==> src/rtl/output_accumulator.sv <==
// output_accumulator: sums up to BEATS unsigned words per frame and holds the
// frame sum, word count and clamp flag until the consumer takes them.
//
// Ports:
//   clk, rst                 - clock, synchronous active-high reset
//   in_valid/in_ready        - upstream word handshake
//   in_data, in_last         - upstream word and end-of-frame marker
//   out_valid/out_ready      - result handshake toward the consumer
//   out_data, out_count      - frame sum and number of words in the frame
//   out_sat                  - frame sum was clamped to all-ones
//
// Build option: define OUTPUT_ACCUMULATOR_SATURATE_EN to clamp on overflow;
// otherwise the sum wraps and out_sat is always 0.
module output_accumulator #(
    parameter int DATA_W = 37,
    parameter int BEATS  = 4,
    parameter int SUM_W  = 40
) (
    input  logic              clk,
    input  logic              rst,
    input  logic              in_valid,
    output logic              in_ready,
    input  logic [DATA_W-1:0] in_data,
    input  logic              in_last,
    output logic              out_valid,
    input  logic              out_ready,
    output logic [SUM_W-1:0]  out_data,
    output logic [7:0]        out_count,
    output logic              out_sat
);

    typedef enum logic {
        ACCUM,
        DONE
    } state_e;

    state_e            state_q, state_d;
    logic [SUM_W-1:0]  acc_q, acc_d;
    logic [7:0]        cnt_q, cnt_d;
    logic              clamp_q, clamp_d;
    logic [SUM_W-1:0]  res_q, res_d;
    logic [7:0]        rcnt_q, rcnt_d;
    logic              rsat_q, rsat_d;

    logic [SUM_W:0]    sum_w;
    logic [SUM_W-1:0]  acc_next;
    logic [7:0]        cnt_inc;
    logic              accept;
    logic              close;
    logic              sat_now;

    // Datapath: one extra bit on the adder exposes the carry-out.
    always_comb begin
        sum_w   = {1'b0, acc_q} + {{(SUM_W + 1 - DATA_W){1'b0}}, in_data};
        cnt_inc = cnt_q + 8'd1;
        accept  = in_valid && (state_q == ACCUM);
        close   = in_last || (cnt_inc == 8'(BEATS));
`ifdef OUTPUT_ACCUMULATOR_SATURATE_EN
        // Once clamped, the accumulator stays all-ones until the frame ends.
        sat_now  = clamp_q | sum_w[SUM_W];
        acc_next = sat_now ? {SUM_W{1'b1}} : sum_w[SUM_W-1:0];
`else
        // clamp_q never leaves its reset value of 0 in this build.
        sat_now  = clamp_q;
        acc_next = sum_w[SUM_W-1:0];
`endif
    end

    always_comb begin
        state_d = state_q;
        acc_d   = acc_q;
        cnt_d   = cnt_q;
        clamp_d = clamp_q;
        res_d   = res_q;
        rcnt_d  = rcnt_q;
        rsat_d  = rsat_q;
        unique case (state_q)
            ACCUM: begin
                if (accept) begin
                    if (close) begin
                        res_d   = acc_next;
                        rcnt_d  = cnt_inc;
                        rsat_d  = sat_now;
                        acc_d   = '0;
                        cnt_d   = '0;
                        clamp_d = 1'b0;
                        state_d = DONE;
                    end else begin
                        acc_d   = acc_next;
                        cnt_d   = cnt_inc;
                        clamp_d = sat_now;
                    end
                end
            end
            DONE: begin
                if (out_ready) begin
                    state_d = ACCUM;
                end
            end
            default: state_d = ACCUM;
        endcase
    end

    always_ff @(posedge clk) begin
        if (rst) begin
            state_q <= ACCUM;
            acc_q   <= '0;
            cnt_q   <= '0;
            clamp_q <= 1'b0;
            res_q   <= '0;
            rcnt_q  <= '0;
            rsat_q  <= 1'b0;
        end else begin
            state_q <= state_d;
            acc_q   <= acc_d;
            cnt_q   <= cnt_d;
            clamp_q <= clamp_d;
            res_q   <= res_d;
            rcnt_q  <= rcnt_d;
            rsat_q  <= rsat_d;
        end
    end

    // Handshake flags decode straight from the state register.
    assign in_ready  = (state_q == ACCUM);
    assign out_valid = (state_q == DONE);
    assign out_data  = res_q;
    assign out_count = rcnt_q;
    assign out_sat   = rsat_q;

endmodule

==> config.mk <==
export PLATFORM = ihp-sg13g2
export DESIGN_NAME = output_accumulator
export DESIGN_NICKNAME = d
export VERILOG_FILES = /design/src/rtl/output_accumulator.sv
export SDC_FILE = /design/constraint.sdc
export NUM_CORES = 1
export LEC_CHECK = 0
export BUFFER_PORTS_ARGS = -buffer_cell sg13g2_buf_4
export CORE_MARGIN = 25
export CORE_UTILIZATION = 60
export DETAILED_ROUTE_END_ITERATION = 7
export PLACE_DENSITY = 0.86
export SYNTH_ARGS = -nofsm -noshare
export SYNTH_HDL_FRONTEND = slang
export SYNTH_SLANG_ARGS = --single-unit
==> constraint.sdc <==
create_clock -name clk -period 2.6 [get_ports clk]
set_clock_uncertainty 0.05 [all_clocks]
set_input_delay 0.26 -clock clk [delete_from_list [all_inputs] [get_ports clk]]
set_output_delay 0.26 -clock clk [all_outputs]
set_load 0.01 [all_outputs]
# [Word level (Yosys, flattened, before mapping)]
# Cells that the tools add are included.
[word_totals] inputBits=42 regBits=97 elab_cells=19 output_inout_bits=51
[classes] addsub=2 muxes=6 eq_ne=1 bitwise=1 reduce_logical=4
[ops] op="40-bit by 37-bit adder with 40-bit output" n=1
[ops] op="40-bit 2-to-1 mux" n=1
[ops] op="8-bit by 1-bit adder with 8-bit output (second input constant)" n=1
[ops] op="8-bit by 3-bit == test with 1-bit output (second input constant)" n=1
[ops] op="8-bit 2-to-1 mux" n=1
[ops] op="1-bit 2-to-1 mux" n=3
[ops] op="3-bit AND reduction" n=1
[ops] op="1-bit case mux with 2 select lines" n=1
[ops] op="2-bit AND reduction" n=1
[ops] op="1-bit logical AND" n=1
[ops] op="1-bit logical OR" n=1
[ops] op="1-bit NOT" n=1

# [Longest topological paths before layout]
# Gate-level depths: netlist of run 1.
[depth] depth_word=6 depth_mapped=15 depth_no_buf=11

# [Worst setup path after synthesis of run 1]
# OpenSTA, ideal clock, no wires.
[synth_timing] path_type="input to register" start="input port in_data[0]" end="register res_q[27] (netlist: out_data[27])" t_required_ps=2422 path_buffers=0 setup_slack_ps=578 arrival_time_ps=1845 setup_time_ps=128 cell_stages=11 path_cell_list="a22oi_1 o21ai_1 a21oi_2 o21ai_1 a221oi_1 a221oi_1 a221oi_1 o21ai_1 o21ai_1 xnor2_1 o21ai_1"
[synth_between] elab_chain_cells=1
[synth_lines] element="from (decl)" line="23" source="input logic [DATA_W-1:0] in_data,"
[synth_lines] element="40-bit by 37-bit adder with 40-bit output" line="54" source="sum_w = {1'b0, acc_q} + {{(SUM_W + 1 - DATA_W){1'b0}}, in_data};"
[synth_lines] element="to (signal assigned)" line="118" source="res_q <= res_d;"
[synth_lines] element="to (decl)" line="41" source="logic [SUM_W-1:0] res_q, res_d;"
# No other way between the ends.
# A chain may end at the register's enable or synchronous reset.

# [Worst setup path after layout of run 1]
[layout_timing] start="register acc_q[1]" end="register res_q[39] (netlist: out_data[39])"
[layout_between] elab_chain_cells=1
[layout_lines] element="from (decl)" line="38" source="logic [SUM_W-1:0] acc_q, acc_d;"
[layout_lines] element="from (signal assigned)" line="107" source="acc_q <= '0;"
[layout_lines] element="from (signal assigned)" line="115" source="acc_q <= acc_d;"
[layout_lines] element="40-bit by 37-bit adder with 40-bit output" line="54"
# No other way between the ends.

==> flow_metrics.env, run 1 <==
export IMPL_cts_root_buf="buf_8"
export IMPL_area_delta_synth_final_pct=21.3
export IMPL_insertedDiodeCount=0
export IMPL_outcome="complete, but fails checks"
export IMPL_first_global_vias=6349
export IMPL_total_power_mw=4.07
export IMPL_clk_path_buf_depth=2
export IMPL_routabilityCongestion=0.530
export IMPL_drc=0
export IMPL_grt_max_degree=17
export IMPL_power_leakage_nw=402
export IMPL_viasPerCell=5.96
export IMPL_fin_setup_tns_ps=0
export IMPL_grt_pass1_wl_um=39900
export IMPL_via_count=6529
export IMPL_synth_cell_types=36
export IMPL_place_detailed_hpwl_um=19500
export IMPL_htreeDepth=4
export IMPL_holdWs_ps=76.7
export IMPL_setup_viol=0
export IMPL_placedCellCount=1064
export IMPL_crit_arrival_ps=2500
export IMPL_syn_area_per_cell_um2=13.7
export IMPL_routed_wl_um=25100
export IMPL_holdBufCountCts=0
export IMPL_worstHoldPathType="in2reg"
export IMPL_cp_slowest_cell="nor3_1"
export IMPL_antenna_found_initial=0
export IMPL_antenna_left=0
export IMPL_synthTopCellsByArea="dfrbpq_1 (39%), nor2_1 (7.7%), xnor2_1 (6.5%)"
export IMPL_timing_final_crit_period_ps=2370
export IMPL_slew_violations=0
export IMPL_rows=37
export IMPL_clk_latency_ps=300
export IMPL_ys_ff_latch=97
export IMPL_drv_fanout=1
export IMPL_synth_area_um2=12300
export IMPL_peakVddDrop_uv=7230
export IMPL_violations="max-fanout violations"
export IMPL_io_buffer_count=91
export IMPL_first_pass_iters=5
export IMPL_ys_warn_count=1
export IMPL_path_clk_slew_ps=30
export IMPL_cts_resized=0
export IMPL_crit_chain="a22oi_1 > o21ai_1 > a21oi_2 > o21ai_1 > a21o_1 > a221oi_1 > nor3_1 > a21o_1 > nand2_1 > or4_1 > nand3_1"
export IMPL_n_tap_cell=0
export IMPL_synth_largest_area_cell="dfrbpq_1"
export IMPL_drt_iter0_drc=426
export IMPL_core_region_area_um2=19900
export IMPL_worstMarginPinSlew_ps=497
export IMPL_cts_setup_buffers=0
export IMPL_syn_instance_count=899
export IMPL_die_h_um=193
export IMPL_synthMostInstantiatedCell="nor2_1"
export IMPL_synth_top_area_share_pct=38.6
export IMPL_start_util_pct=61.8
export IMPL_cts_tree="built"
export IMPL_die_w_um=193
export IMPL_drive_gt1_share_pct=10.8
export IMPL_pwr_density_cell_nw_per_um2=272
export IMPL_worst_path_max_fanout=7
export IMPL_final_cells=1096
export IMPL_ioPinCount=93
export IMPL_hold_viol=0
export IMPL_finalNetCount=1125
export IMPL_grt_usage_pct=9.14
export IMPL_overflow=0
export IMPL_numCtsBuffers=17
export IMPL_seq_area_frac_synth_pct=38.6
export IMPL_worstSetupPathType="reg2reg"
export IMPL_wire_per_inst_um=22.9
export IMPL_cts_sinks=97
export IMPL_fin_crit_sh_pct=91.1
export IMPL_synth_top_cells_by_count="nor2_1 (131), dfrbpq_1 (97), nand2_1 (88)"
export IMPL_synthFlopType="dfrbpq_1"
export IMPL_rsz0062_at_grt="false"
export IMPL_required_ps=2730
export IMPL_cp_end_kind="register"
export IMPL_die_area_um2=37400
export IMPL_max_freq_ghz=0.422
export IMPL_cap_violations=0
export IMPL_startpoint_type="register"
export IMPL_slowest_delay_ps=310
export IMPL_slew_headroom_pct=80.2
## worst max-delay path: cells and delay by family (launching register included)
family             cells  cell delay, ps
AOI/OAI and AO/OA      7            1300
DFF                    1             240
and+or+nand+nor        4             650
## cell families (layout without fill, tap and decap cells)
kind of cell    count (synthesis)  after routing  synth area share [%]
compound gates                238            238                  19.9
xor+xnor                       80             80                  9.42
simple gates                  372            372                  25.3
other cells                     2             98                 0.118
flops                          97             97                  38.6
mux                             1              1                 0.147
buf+inv                       109            210                  6.61
## final cells by class
type / count / area (um2)
inverter: 28 / 154
fill: 937 / 4990
clock buffer: 17 / 749
multi-input combinational: 691 / 6740
clock inverter: 15 / 81.6
timing repair buffer: 150 / 1760
sequential: 97 / 4750
tie: 98 / 711
## metrics by stage
stage          setup WS, ps  util, %  area [um2]
2_1_floorplan           578        -       13000
3_3_place_gp            296     70.8       14100
3_5_place_dp            200     70.8       14100
4_1_cts                 255     75.0       14900
5_1_grt                31.2     75.0       14900
6_report                231     75.0       14900
## flip-flops by register name, indices dropped and copies added, names as in the netlist
signal / cells
out_valid: 1
cnt_q: 8
out_data: 40
acc_q: 40
out_count: 8
## cell usage in the layout, fill, tap and decap left out, types with 4 or more instances in the layout
cell | Yosys | routed
a21o_1 | 34 | 34
a21oi_1 | 82 | 82
a221oi_1 | 20 | 20
a22oi_1 | 26 | 26
and2_1 | 11 | 11
and3_1 | 5 | 5
buf_1 | 69 | 55
buf_16 | 0 | 16
buf_2 | 6 | 4
buf_4 | 3 | 91
dfrbpq_1 | 97 | 97
inv_1 | 27 | 42
nand2_1 | 88 | 88
nand2b_1 | 7 | 7
nand3_1 | 33 | 33
nand3b_1 | 4 | 4
nand4_1 | 10 | 10
nor2_1 | 131 | 131
nor2b_1 | 11 | 11
nor3_1 | 35 | 35
nor4_1 | 10 | 10
o21ai_1 | 74 | 74
or2_1 | 12 | 12
or3_1 | 4 | 4
or4_1 | 6 | 6
tiehi | 1 | 97
xnor2_1 | 55 | 55
xor2_1 | 25 | 25
## routing by layer
layer   vias up  track usage [%]  wire length, um
Metal5        -                0                0
Metal4        0                0              968
Metal3      188             13.8            10700
Metal2     2906             23.8            13400
Metal1     3435                -                -
## final timing paths
check / start / endpoint / slack [ps] / cells after the start
setup / recovery: acc_q[1] / out_data[39] / 230 / 11
hold / removal: rst / out_data[22] / 80 / 2
setup reg to reg: acc_q[1] / out_data[39] / 230 / 11
hold reg to reg: out_data[12] / out_data[12] / 250 / 2
## report_power, final
part           internal [mW]  total [mW]  switching [mW]
clock network          0.938        1.42           0.478
registers               2.11        2.15          0.0423
logic                  0.209       0.501           0.292
No activity file was read; power rests on OpenSTA's default activity.
==> inputs of run 2 (changes only) <==
--- a/config.mk
+++ b/config.mk
@@ -6,7 +6,7 @@
 export NUM_CORES = 1
 export LEC_CHECK = 0
 export BUFFER_PORTS_ARGS = -buffer_cell sg13g2_buf_4
-export CORE_MARGIN = 25
+export CORE_MARGIN = 20
 export CORE_UTILIZATION = 60
 export DETAILED_ROUTE_END_ITERATION = 7
 export PLACE_DENSITY = 0.86
==> run 2 against run 1 <==
The run still ends with max-fanout violations unresolved. Global-route usage grew 0.94 points. First-iteration DRC count shrank 6.3%. Final cell count is essentially flat. Sequential power is essentially flat. Setup slack gained 14 ps. Core utilization shrank 0.21 points. Sequential cell count is the same. Non-clock buffer count grew 1.
==> flow_metrics.env, run 2 (synthesized netlist as in run 1, its figures left out) <==
export IMPL_numCtsBuffers=17
export IMPL_worstHoldPathType="in2reg"
export IMPL_area_delta_synth_final_pct=21.4
export IMPL_peakVddDrop_uv=4320
export IMPL_drt_iter0_drc=399
export IMPL_via_count=6508
export IMPL_core_region_area_um2=20000
export IMPL_routabilityCongestion=0.515
export IMPL_p_sw_share_pct=20.0
export IMPL_required_ps=2720
export IMPL_antenna_found_initial=0
export IMPL_placed_area_um2=14100
export IMPL_wire_per_inst_um=22.8
export IMPL_io_buffer_count=91
export IMPL_place_detailed_hpwl_um=19600
export IMPL_cp_end_kind="register"
export IMPL_grt_usage_pct=10.1
export IMPL_ioPinCount=93
export IMPL_max_freq_ghz=0.425
export IMPL_holdBufCountCts=0
export IMPL_fin_util_pct=74.8
export IMPL_cts_tree="built"
export IMPL_routed_wl_um=25000
export IMPL_first_pass_iters=4
export IMPL_outcome="complete, but fails checks"
export IMPL_fin_area_um2=15000
export IMPL_drv_fanout=1
export IMPL_wl_metal4_um=802
export IMPL_rows=37
export IMPL_first_global_vias=6321
export IMPL_crit_chain="a22oi_1 > o21ai_1 > a21oi_2 > o21ai_1 > a21o_1 > a221oi_1 > nor3_1 > a21o_1 > nand2_1 > or3_1 > a21oi_1"
export IMPL_clk_path_buf_depth=2
export IMPL_metal3_length_um=10700
export IMPL_cts_root_buf="buf_8"
export IMPL_crit_arrival_ps=2480
export IMPL_die_w_um=183
export IMPL_fin_crit_sh_pct=90.6
export IMPL_overflow=0
export IMPL_cts_sinks=97
export IMPL_drc=0
export IMPL_rsz0062_at_grt="false"
export IMPL_pwr_share_comb_pct=12.4
export IMPL_mostFrequentLayoutCell="nor2_1"
export IMPL_n_tap_cell=0
export IMPL_cts_resized=0
export IMPL_violations="max-fanout violations"
export IMPL_fill_cells=937
export IMPL_viasPerCell=5.93
export IMPL_holdWs_ps=81.4
export IMPL_metal2_length_um=13600
export IMPL_cts_setup_buffers=0
export IMPL_die_area_um2=33600
export IMPL_intPower_mw=3.26
export IMPL_start_util_pct=61.6
export IMPL_pwr_share_clk_pct=34.8
export IMPL_worst_path_max_fanout=7
export IMPL_fin_ws_ps=245
export IMPL_p_sw_mw=0.816
export IMPL_final_cells=1097
export IMPL_grt_pass1_wl_um=40000
export IMPL_cap_violations=0
export IMPL_placedCellCount=1065
export IMPL_clk_latency_ps=300
export IMPL_slew_violations=0
export IMPL_grt_max_degree=17
export IMPL_timing_final_crit_period_ps=2360
export IMPL_setup_viol=0
export IMPL_worstSetupPathType="reg2reg"
export IMPL_multi_input_area_um2=6740
export IMPL_cp_slowest_cell="nor3_1"
export IMPL_seq_power_share_pct=52.8
export IMPL_regArea_um2=4750
export IMPL_startpoint_type="register"
export IMPL_worstMarginPinSlew_ps=401
export IMPL_total_power_mw=4.07
export IMPL_power_leakage_nw=406
export IMPL_final_cell_mix="nor2_1 (131), dfrbpq_1 (97), tiehi (97)"
export IMPL_antenna_left=0
export IMPL_die_h_um=183
export IMPL_htreeDepth=4
export IMPL_pre_cts_ws_ps=181
export IMPL_pwr_density_cell_nw_per_um2=272
export IMPL_finalNetCount=1126
export IMPL_fin_setup_tns_ps=0
export IMPL_insertedDiodeCount=0
export IMPL_drive_gt1_share_pct=10.8
export IMPL_slew_headroom_pct=84.0
export IMPL_slowest_delay_ps=330
export IMPL_path_clk_slew_ps=30
export IMPL_hold_viol=0
## run 2: cell type report
type / count / area share, %
inverters: 28 / 1.03
flip-flops and latches: 97 / 31.8
clock buffers: 17 / 5.01
clock inverters: 15 / 0.546
multi-input cells: 691 / 45.1
repair buffers: 151 / 11.8
tie cells: 98 / 4.75
## run 2: critical path: cells and delay by family (launching register included)
| kind | cells | cell delay [ps] |
|---|---|---|
| DFF | 1 | 220 |
| and+or+nand+nor | 3 | 590 |
| AOI/OAI and AO/OA | 8 | 1380 |
## run 2: final timing paths
path                 from      endpoint  slack, ps  depth (start not counted)
min reg2reg  out_data[20]  out_data[20]        240                          2
max              acc_q[0]     acc_q[39]        240                         11
max reg2reg      acc_q[0]     acc_q[39]        240                         11
min                   rst     acc_q[38]         80                          2
## run 2: metal layers
| layer | global-route usage [%] | up-vias | share of wire [%] |
|---|---|---|---|
| Metal1 | - | 3440 | - |
| Metal2 | 26.5 | 2918 | 54 |
| Metal3 | 15.1 | 148 | 43 |
| Metal4 | 0.0941 | 2 | 3.2 |
| Metal5 | 0 | - | 0.028 |
## run 2: power by group through the flow
stage | Combinational (mW) | Clock (mW) | Sequential [mW]
after global placement | 0.482 | 0 | 2.17
final | 0.504 | 1.42 | 2.15
after floorplan | 0.333 | 0 | 2.16
after CTS | 0.499 | 1.43 | 2.15
after global routing | 0.558 | 1.49 | 2.16
after detailed placement | 0.494 | 0 | 2.17
